===== config.mk =====
export PLATFORM = asap7
export DESIGN_NAME = int_responder
export DESIGN_NICKNAME = d
export VERILOG_FILES = /design/src/rtl/int_responder.sv
export SDC_FILE = /design/constraint.sdc
export NUM_CORES = 1
export LEC_CHECK = 0
export BUFFER_PORTS_ARGS = -buffer_cell BUFx2_ASAP7_75t_R
export CORE_ASPECT_RATIO = 0.9
export CORE_MARGIN = 1
export CORE_UTILIZATION = 40
export CORNER = BC
export DETAILED_ROUTE_END_ITERATION = 6
export PLACE_DENSITY = 0.56
export SLEW_MARGIN = 10
export SYNTH_ARGS = -nofsm -noshare
export SYNTH_HDL_FRONTEND = slang
export SYNTH_SLANG_ARGS = --single-unit

===== constraint.sdc =====
# times in ps, capacitances in fF
create_clock -name clk -period 495 [get_ports clk]
set_clock_uncertainty 10 [all_clocks]
set_input_delay 24.75 -clock clk [delete_from_list [all_inputs] [get_ports clk]]
set_output_delay 24.75 -clock clk [all_outputs]
set_load 10 [all_outputs]

===== src/rtl/int_responder.sv =====
// Memory-mapped interrupt responder.
// Holds a small FIFO of programmed interrupt events. The oldest event is armed
// on a macroscopic-PC match, waits its programmed delay, then raises
// `interrupt`. The line stays high until the CPU stores to BASE_ADDR.
//
//   state    | meaning
//   ---------+----------------------------------------------------------
//   S_IDLE   | queue empty, nothing to arm
//   S_ARMED  | head event waiting for macroscopic_pc == head.pc
//   S_DLY    | PC matched, counting down the head's delay
//   S_ASSERT | interrupt high, waiting for the handler's acknowledge store
module int_responder #(
    parameter logic [31:0] BASE_ADDR = 32'h0000_7F20,
    parameter int          DEPTH     = 4,
    parameter int          DLY_W     = 8
) (
    input  logic                       clk,
    input  logic                       reset,
    input  logic [31:0]                macroscopic_pc,
    input  logic [31:0]                m_int_addr,
    input  logic [3:0]                 m_int_byteen,
    input  logic                       cfg_valid,
    input  logic [31:0]                cfg_pc,
    input  logic [DLY_W-1:0]           cfg_delay,
    output logic                       cfg_ready,
    output logic                       interrupt,
    output logic [$clog2(DEPTH):0]     pending_cnt,
    output logic [15:0]                ack_cnt,
    output logic                       busy
);

    localparam int PW = $clog2(DEPTH);
    localparam int CW = PW + 1;

    typedef enum logic [1:0] {
        S_IDLE,
        S_ARMED,
        S_DLY,
        S_ASSERT
    } state_t;

    state_t           state;
    logic [DLY_W-1:0] cnt;
    logic [31:0]      q_pc  [DEPTH];
    logic [DLY_W-1:0] q_dly [DEPTH];
    logic [PW-1:0]    wr_ptr;
    logic [PW-1:0]    rd_ptr;
    logic             ack;
    logic             push;
    logic             pop;
    logic             more_left;

    // Full check uses the current count only: a pop in the same cycle does
    // not open a slot for a simultaneous push.
    assign cfg_ready = (pending_cnt < CW'(DEPTH));
    assign ack       = (m_int_addr[31:2] == BASE_ADDR[31:2]) && (m_int_byteen != 4'b0000);
    assign push      = cfg_valid && cfg_ready;
    assign pop       = (state == S_ASSERT) && ack;
    assign busy      = (state != S_IDLE);
    // Entries left after the pop, counting a push landing in the same cycle.
    assign more_left = (pending_cnt != CW'(1)) || push;

    // Event storage; a push never targets the head since it requires a free slot.
    always_ff @(posedge clk) begin
        if (push) begin
            q_pc[wr_ptr]  <= cfg_pc;
            q_dly[wr_ptr] <= cfg_delay;
        end
    end

    // Queue pointers and occupancy.
    always_ff @(posedge clk or posedge reset) begin
        if (reset) begin
            wr_ptr      <= '0;
            rd_ptr      <= '0;
            pending_cnt <= '0;
        end else begin
            if (push) wr_ptr <= wr_ptr + PW'(1);
            if (pop)  rd_ptr <= rd_ptr + PW'(1);
            case ({push, pop})
                2'b10:   pending_cnt <= pending_cnt + CW'(1);
                2'b01:   pending_cnt <= pending_cnt - CW'(1);
                default: pending_cnt <= pending_cnt;
            endcase
        end
    end

    // Event sequencer with registered interrupt and acknowledge counter.
    always_ff @(posedge clk or posedge reset) begin
        if (reset) begin
            state     <= S_IDLE;
            cnt       <= '0;
            interrupt <= 1'b0;
            ack_cnt   <= '0;
        end else begin
            case (state)
                S_IDLE: begin
                    if (pending_cnt != '0) state <= S_ARMED;
                end
                S_ARMED: begin
                    if (macroscopic_pc == q_pc[rd_ptr]) begin
                        cnt   <= q_dly[rd_ptr];
                        state <= S_DLY;
                    end
                end
                S_DLY: begin
                    if (cnt == '0) begin
                        interrupt <= 1'b1;
                        state     <= S_ASSERT;
                    end else begin
                        cnt <= cnt - DLY_W'(1);
                    end
                end
                S_ASSERT: begin
                    if (ack) begin
                        interrupt <= 1'b0;
                        if (ack_cnt != 16'hFFFF) ack_cnt <= ack_cnt + 16'd1;
                        state <= more_left ? S_ARMED : S_IDLE;
                    end
                end
                default: state <= S_IDLE;
            endcase
        end
    end

endmodule


==> reports/qor.txt, run 1 <==
Critical Path RT = 535 ps
Vias per cell = 6.57
Clock transition at path regs = 16 ps
Boundary pin count = 133
Distinct cells, synth = 32
Max_slew headroom = 31.0%
M4 WL post-DR = 132 um
Syn avg cell area = 0.132 um2
DR WL/cell = 1.92 um
Clk root buf = BUFx4
Area Growth Syn to Fin = 22.8%
Power Total = 1200 uW
Critical Path AT = 415 ps
Pwr dens = 6990 nW/um2
Register area share after synthesis = 42.7%
CP Launch Point = rd_ptr[0]$_DFFE_PP0P_
Fin Hold WS = 1.81 ps
Hold crit path type = in -> async
Status = completed
Crit path kind = reg -> reg
Fin. max-slew vios = 0
Post-layout minimum cycle time = 376 ps
M2 wire length = 1.28 mm
Max incr delay on CP = 46 ps
Synth Cell Area = 140 um2
Ranking of synthesized cells by area = DFFHQNx1 (33%), AO21x1 (14%), NOR2x1 (10%)
Synth Warn # = 1
H-tree depth = 4
Synth top area share = 33.4%
Drt drc = 0
Global-route wire length before repair = 4.60 mm
Clock Latency Late Sink = 67 ps
CP cell instances = BUFx3 -> INVx1 -> BUFx3 -> AO21x1 -> XNOR2x2 -> OR3x1 -> AO22x1 -> OR4x1 -> OR2x2 -> NAND3x1 -> AND4x1
Top-count cell post-synth = AO21x1
Drt first pass iters = 4
Max-Cap Viols = 0
R2r startpoint = rd_ptr[0]$_DFFE_PP0P_
Fraction of layout cells with a size suffix above 1 = 39.2%
Worst VDD drop = 2.88 mV
Worst Setup Start Kind = flop
Drt first-iter violations = 184
Die width = 21.7 um
Levels on crit path = 11
Final Setup Violations = 0
Starting Density = 40.5%
Vias after detailed routing = 10000
Asr flop ratio synth = 17.5%
Core footprint = 345 um2
Crit share post-route = 75.9%
Final HPWL DP = 1.85 mm
Top delay family on crit path = simple AND/OR/NAND/NOR gates
CP endpoint kind = flop
N_diodes = 0
CTS buffer count = 17
Placed cell count = 1293
Largest net degree at the start of global routing = 82
Most frequent CP cell = BUFx3
Top cells by count, synth = AO21x1 (216), NOR2x1 (167), DFFHQNx1 (160)
Total gr overflow = 0
Crit Path Max Fanout = 31
Clock Path Buffers = 2
Layout Nets = 1490
GPL Wtd Cong = 0.535
Vias in the first global route = 9475
Area leader, netlist = DFFHQNx1
CP max-delay cell = DFFASRHQNx1
Synth Register Bits = 194
Die Area = 428 um2
GR Util All Layers = 8.42%
Final hold violation count = 0
Die Ht = 19.7 um
Main synth FF type = DFFHQNx1
RSZ-0062 raised after global routing = no
Cell Rows = 65
Max Fclk = 2.66 GHz
Static Leakage = 0.116 uW
WP buf/inv = 3
R2R depth = 11
Post_cts resized = 0
CTS tree = done
Slew @ Worst Pin = 221 ps
Clk sinks = 194
Port buffer count = 130
Post-route ant nets = 0
Cell count after synthesis = 1056
Final Core Density = 49.7%
Setup_tns = 0 ps
Final wirelength = 2.93 mm
Wire length on M3 = 1.40 mm
Non-Filler Instances = 1522
[cell usage in the layout (no fill, tap or decap), types with 6 or more instances in the layout]
cell,instances
AND2x2,61
AND3x1,11
AO21x1,216
AOI21x1,7
BUFx10,16
BUFx2,327
BUFx3,6
DFFASRHQNx1,34
DFFHQNx1,160
INVx1,70
NAND2x1,44
NOR2x1,167
OA211x2,33
OA21x2,7
OAI21x1,16
OR2x2,6
OR3x1,40
OR4x1,19
TIEHIx1,34
XNOR2x2,54
XOR2x2,10
[what timing repair did]
| action | CTS | global route |
|---|---|---|
| setup endpoints to repair | 0 | 0 |
| setup buffers | 0 | 0 |
| hold buffers | 190 | 7 |
| hold endpoints to repair | 164 | 13 |
[worst register-to-register path, delay by kind of cell (launching register included)]
family,cells,stage delay (ps)
flip-flops,1,46
buffers and inverters,3,84
AND/OR/NAND/NOR,5,141
XOR/XNOR,1,25
AO/OA/AOI/OAI,2,54
[power breakdown]
| part | total (uW) | leakage, uW | internal, uW | switching, uW |
|---|---|---|---|---|
| Sequential | 554 | 0.0236 | 554 | 0.00000133 |
| Clock | 565 | 0.00589 | 322 | 243 |
| Combinational | 78.7 | 0.0864 | 48.7 | 29.9 |
| Total | 1200 | 0.116 | 924 | 273 |
[logic make-up (layout without fill, tap and decap cells)]
| group | Yosys count | count (layout) | synth area share [%] |
|---|---|---|---|
| and+or+nand+nor | 365 | 365 | 23.5 |
| DFF | 194 | 194 | 42.7 |
| AOI/OAI and AO/OA | 295 | 295 | 20.3 |
| xor gates and xnor gates | 65 | 65 | 7.48 |
| buffers and inverters | 136 | 439 | 5.96 |
| other | 1 | 34 | 0.0313 |
[routing by layer]
layer	vias to the layer above	part of all wire, %	global-route usage (%)
M1	4121	-	-
M2	5425	44	19.4
M3	339	48	16.6
M4	117	4.5	2.03
M5	0	4.1	3.04
M6	0	0	0
M7	-	0	0
[state kept, by name, indices dropped and copies added (netlist names)]
| name | flops |
|---|---|
| cnt | 8 |
| ack_cnt | 16 |
| q_dly | 32 |
| interrupt | 1 |
| rd_ptr | 2 |
| pending_cnt | 3 |
| state | 2 |
| wr_ptr | 2 |
| q_pc | 128 |
[path summary, 6_finish.rpt]
check / end / slack (ps)
max: cnt[1]$_DFFE_PP0P_ / 119
min: ack_cnt[9]$_DFFE_PP0P_ / 2
max reg2reg: cnt[1]$_DFFE_PP0P_ / 119
min reg2reg: ack_cnt[14]$_DFFE_PP0P_ / 34
max in group asynchronous: cnt[0]$_DFFE_PP0P_ / 432
min in group clk: q_dly[3][7]$_DFFE_PP_ / 3
[layout make-up]
class	instances	area, um2
clock buffers	24	5.38
clock inverters	8	1.49
fillers	1910	174
inverters	70	3.06
multi-input cells	725	71.7
flip-flops and latches	194	59.5
well taps	130	3.79
tie cells	34	1.49
repair buffers	337	24.9
[stage by stage]
stage	instance area, um2	setup slack [ps]
2_1_floorplan	141	184
3_3_place_gp	150	126
4_1_cts	171	119
5_1_grt	171	107
6_report	171	119
3_5_place_dp	150	124
(Power assumes the default switching activity.)
==> inputs of run 2 (changes only) <==
Clock period 495 ps to 368 ps, I/O delays scaled along.
==> reports/qor.txt, run 2 (synthesis gave the netlist of run 1 again) <==
Status = completed
CP max-delay cell = DFFASRHQNx1
Max incr delay on CP = 51 ps (+5 ps)
WP buf/inv = 1 (-2)
Vias per cell = 6.42 (-2.3%)
Clock transition at path regs = 15 ps (-2 ps)
Post-layout minimum cycle time = 348 ps (-27.9 ps)
Crit Path Max Fanout = 93 (+200%)
Die Area = 428 um2 (unchanged)
Final hold violation count = 0 (unchanged)
Drt drc = 0 (unchanged)
Critical Path RT = 407 ps (-127 ps)
Max_slew headroom = 27.7% (-3.3 points)
Drt first-iter violations = 167 (-9.2%)
Crit share post-route = 94.5% (+19 points)
CTS tree = done
GR Util All Layers = 8.39% (-0.029 points)
Top delay family on crit path = simple AND/OR/NAND/NOR gates
Post-CTS setup buffer count = 0 (unchanged)
Vias after detailed routing = 9885 (-1.2%)
Final wirelength = 2.92 mm (-0.44%)
H-tree depth = 4 (unchanged)
Final Core Density = 50.0% (+0.27 points)
Static Leakage = 0.118 uW (+1.4%)
CTS buffer count = 17 (unchanged)
GPL Wtd Cong = 0.526 (-1.7%)
Slew @ Worst Pin = 231 ps (+10.5 ps)
Max Fclk = 2.87 GHz (+8.0%)
Port buffer count = 130 (unchanged)
Clk sinks = 194 (unchanged)
RSZ-0062 raised after global routing = no
Largest register FFs = 128 (unchanged)
Largest regs = q_pc (128), q_dly (32), ack_cnt (16)
Cell Rows = 65 (unchanged)
Drt first pass iters = 4 (unchanged)
Largest net degree at the start of global routing = 94 (+15%)
Vias in the first global route = 9609 (+1.4%)
Die Ht = 19.7 um (unchanged)
Worst R2R Setup Slack = 20 ps (-99 ps)
CP cell instances = BUFx24 -> AND2x2 -> AO21x1 -> XNOR2x2 -> OR3x1 -> AO22x1 -> OR4x1 -> OR2x2 -> NAND3x1 -> AND4x1
Most common cell after layout, fill and taps aside = BUFx2
Area Growth Syn to Fin = 23.5%
Layout Nets = 1507 (+1.1%)
Global-route wire length before repair = 4.61 mm (+0.24%)
Worst VDD drop = 3.69 mV (+28%)
N_diodes = 0 (unchanged)
Final HPWL DP = 1.95 mm (+5.4%)
Setup_tns = 0 ps (unchanged)
Boundary pin count = 133 (unchanged)
Final Setup Violations = 0 (unchanged)
Post-route ant nets = 0 (unchanged)
Commonest non-fill, non-tap cells in the layout = BUFx2 (338), AO21x1 (216), NOR2x1 (167)
Core footprint = 345 um2 (unchanged)
Critical Path AT = 387 ps (-28 ps)
Clock Latency Late Sink = 65 ps (-2 ps)
Pwr dens = 9050 nW/um2 (+29%)
Hold crit path type = in -> reg
Worst Setup Start Kind = flop
Fin Hold WS = 7.91 ps (+6.09 ps)
Die width = 21.7 um (unchanged)
Crit path kind = reg -> reg
Total gr overflow = 0 (unchanged)
DR WL/cell = 1.89 um (-1.5%)
Clk root buf = BUFx4
Starting Density = 40.5% (unchanged)
Fraction of layout cells with a size suffix above 1 = 39.9% (+0.73 points)
Biggest register = q_pc
CP endpoint kind = flop
Fin. max-slew vios = 0 (unchanged)
Max-Cap Viols = 0 (unchanged)
Clock Path Buffers = 2 (unchanged)
-- run 2: area by class of cell --
class	instances	area, um2
Inverter	70	3.06
Clock buffer	25	5.04
Timing Repair Buffer	354	26.8
Tap cell	130	3.79
Fill cell	1928	173
Clock inverter	7	0.904
Multi-Input combinational cell	725	71.7
Sequential cell	194	59.5
Tie cell	34	1.49
-- run 2: per-layer routing --
layer	part of all wire [%]	track usage, %	vias up	routed length, um
M3	46	16.4	331	1350
M4	4.7	1.84	113	138
M1	-	-	4155	-
M5	4.2	2.91	0	123
M6	0	0	0	0
M2	45	19.8	5286	1300
M7	0	0	-	0
-- run 2: repair_timing --
item,in CTS,in global routing
endpoints found under the hold margin,174,0
hold buffers,205,0
resized for setup,0,0
-- run 2: path summary, 6_finish.rpt --
kind / startpoint / to / depth (start not counted)
setup / recovery: rd_ptr[0]$_DFFE_PP0P_ / cnt[4]$_DFFE_PP0P_ / 10
setup reg to reg: rd_ptr[0]$_DFFE_PP0P_ / cnt[4]$_DFFE_PP0P_ / 10
hold / removal: cfg_pc[6] / q_pc[2][6]$_DFFE_PP_ / 6
hold reg to reg: ack_cnt[15]$_DFFE_PP0P_ / ack_cnt[14]$_DFFE_PP0P_ / 1
max in group asynchronous: reset / cnt[3]$_DFFE_PP0P_ / 3
min in group asynchronous: reset / ack_cnt[12]$_DFFE_PP0P_ / 3
-- run 2: where the power goes --
group	switching [uW]	internal [uW]	total (uW)
registers	0.00000176	746	746
logic	40.6	67.0	108
clock network	310	395	706
-- run 2: worst min-delay path, delay by kind of cell --
| family | cells | cell delay [ps] |
|---|---|---|
| AOI/OAI and AO/OA | 1 | 15 |
| buffers and inverters | 5 | 61 |
-- run 2: per-stage QoR --
step	std cells	setup WS, ps	cell area [um2]	total power (uW)
2_1_floorplan	1089	57.0	141	799
3_3_place_gp	1302	23.2	151	841
3_5_place_dp	1302	22.6	151	841
4_1_cts	1539	19.5	172	1570
5_1_grt	1539	7.45	172	1600
6_report	1539	20.1	172	1560
==> inputs of run 3 (changes only) <==
Settings changed: CORE_UTILIZATION 40 to 30, PLACE_DENSITY 0.56 to 0.45.
==> reports/qor.txt, run 3 (synthesis gave the netlist of run 1 again) <==
Status = finished with violations
Failing checks = hold timing
Max_slew headroom = 31.4% (+3.7 points)
GR Util All Layers = 6.92% (-1.5 points)
Area Growth Syn to Fin = 24.4%
CP cell instances = BUFx3 -> AND2x2 -> AO21x1 -> XNOR2x2 -> OR3x1 -> AO22x1 -> OR4x1 -> OR2x2 -> NAND3x1 -> AND4x1
Vias after detailed routing = 9993 (+1.1%)
CP endpoint kind = flop
Clock Latency Late Sink = 65 ps (about the same)
Drt first pass iters = 3 (-1)
Cell Rows = 75 (+15%)
Static Leakage = 0.119 uW (+1.1%)
R2r startpoint = rd_ptr[0]$_DFFE_PP0P_
Commonest non-fill, non-tap cells in the layout = BUFx2 (326), AO21x1 (216), NOR2x1 (167)
Crit path capture = cnt[4]$_DFFE_PP0P_
Worst Setup Start Kind = flop
Biggest register = q_pc
Clock transition at path regs = 12 ps (-2 ps)
CP Launch Point = rd_ptr[0]$_DFFE_PP0P_
Drt drc = 0 (unchanged)
N_diodes = 0 (unchanged)
H-tree depth = 4 (unchanged)
Boundary pin count = 133 (unchanged)
Final hold violation count = 3 (+3)
Vias per cell = 6.45 (+0.38%)
DR WL/cell = 2.02 um (+6.6%)
Core footprint = 459 um2 (+33%)
Fin. max-slew vios = 0 (unchanged)
Most common cell after layout, fill and taps aside = BUFx2
Crit Path Max Fanout = 22 (-76%)
Placed cell count = 1323 (+1.6%)
Clk root buf = BUFx8
Hold crit path type = in -> reg
Worst r2r dst = cnt[4]$_DFFE_PP0P_
Clock Path Buffers = 2 (unchanged)
Starting Density = 30.4% (-10 points)
Worst VDD drop = 5.04 mV (+36%)
Fill count = 2307 (+20%)
Worst R2R Setup Slack = 18 ps (-2 ps)
Final HPWL DP = 2.09 mm (+7.1%)
Clk sinks = 194 (unchanged)
Largest net degree at the start of global routing = 45 (-52%)
P_int = 1320 uW (+9.0%)
Port buffer count = 130 (unchanged)
Die Ht = 22.5 um (+14%)
Die width = 24.7 um (+14%)
Vias in the first global route = 9591 (-0.19%)
Psw = 392 uW (+12%)
CTS buffer count = 17 (unchanged)
RSZ-0062 raised after global routing = no
Non-Filler Instances = 1550 (+0.71%)
Critical Path AT = 384 ps (-3 ps)
CTS tree = done
Crit share post-route = 95.0% (+0.44 points)
Largest register FFs = 128 (unchanged)
Largest regs = q_pc (128), q_dly (32), ack_cnt (16)
GPL Wtd Cong = 0.520 (-1.1%)
Max incr delay on CP = 59 ps (+7 ps)
Layout Nets = 1498 (-0.60%)
Fin Hold WS = -0.523 ps (-8.43 ps)
CP max-delay cell = DFFASRHQNx1
R2R depth = 10 (unchanged)
Post-route ant nets = 0 (unchanged)
Post-layout minimum cycle time = 350 ps (+1.62 ps)
Critical Path RT = 402 ps (-5 ps)
Max Fclk = 2.86 GHz (-0.46%)
Setup_tns = 0 ps (unchanged)
Max-Cap Viols = 0 (unchanged)
Final Setup Violations = 0 (unchanged)
Global-route wire length before repair = 4.87 mm (+5.6%)
Clock share of power = 50.1% (+4.8 points)
Total gr overflow = 0 (unchanged)
Pwr dens = 9840 nW/um2 (+8.8%)
Die Area = 556 um2 (+30%)
Sequential Power Share = 43.7% (-4.1 points)
Final wirelength = 3.13 mm (+7.4%)
Crit path kind = reg -> reg
Hold path start = cfg_pc[30]
Register area = 59.5 um2 (unchanged)
Area occupied by multi-input gates = 71.7 um2 (unchanged)
Slew @ Worst Pin = 219 ps (-11.8 ps)
Drt first-iter violations = 168 (+0.60%)
Sw frac = 22.9% (+0.41 points)
Combinational share of power = 6.2% (-0.7 points)
Fraction of layout cells with a size suffix above 1 = 39.6% (-0.32 points)
==> run 3: layout make-up <==
cell class	instances	share of cell area [%]
clock buffers	24	3.69
tie cells	34	0.856
inverters	70	1.77
clock inverters	8	0.571
repair buffers	345	15.0
flip-flops and latches	194	34.3
multi-input cells	725	41.3
well taps	150	2.52
==> run 3: power by group through the flow <==
stage | logic [uW] | clock network (uW) | registers, uW
2_1_floorplan | 27.7 | 0 | 772
5_1_grt | 111 | 896 | 746
4_1_cts | 106 | 871 | 747
3_3_place_gp | 70.7 | 0 | 772
3_5_place_dp | 70.4 | 0 | 772
6_report | 105 | 856 | 747
==> run 3: stage by stage <==
step | cell area, um2 | setup slack, ps | power (uW) | utilization (%) | hold slack (ps)
2_1_floorplan | 141 | 57.0 | 799 | - | 12.0
3_3_place_gp | 152 | 24.8 | 842 | 33.1 | 28.2
3_5_place_dp | 152 | 25.5 | 842 | 33.1 | 28.3
4_1_cts | 174 | 22.0 | 1720 | 37.8 | 0.149
5_1_grt | 174 | 9.09 | 1750 | 37.8 | 0.00531
6_report | 174 | 18.5 | 1710 | 37.8 | -0.523
==> run 3: metal layers <==
layer	wire, um	track usage, %	vias to the layer above	share of wire, %
M7	0	0	-	0
M1	-	-	4137	-
M2	1430	16.5	5448	46
M6	0	0	0	0
M3	1450	13.3	295	46
M5	123	2.17	0	3.9
M4	129	1.96	113	4.1
==> run 3: worst min path at each step <==
stage | cells past startpoint | endpoint | slack [ps]
floorplan | 1 | q_pc[3][31]$_DFFE_PP_ | 12
global placement | 2 | q_pc[3][2]$_DFFE_PP_ | 28
detailed placement | 2 | q_pc[1][2]$_DFFE_PP_ | 28
CTS | 5 | q_pc[1][27]$_DFFE_PP_ | 0.1
global route | 5 | q_dly[0][1]$_DFFE_PP_ | 0.005
finish | 5 | q_pc[0][30]$_DFFE_PP_ | -0.5
==> run 3: timing repair <==
action                    CTS  global route
hold buffers              193             2
setup buffers               0             0
hold endpoints to repair  164             4
resized for setup           0             0
==> run 3: worst max-delay path: cells and delay by family (launching register included) <==
kind | cells | cell delay, ps
xor+xnor | 1 | 19
simple gates | 6 | 160
compound gates | 2 | 39
flops | 1 | 59
buf+inv | 1 | 35
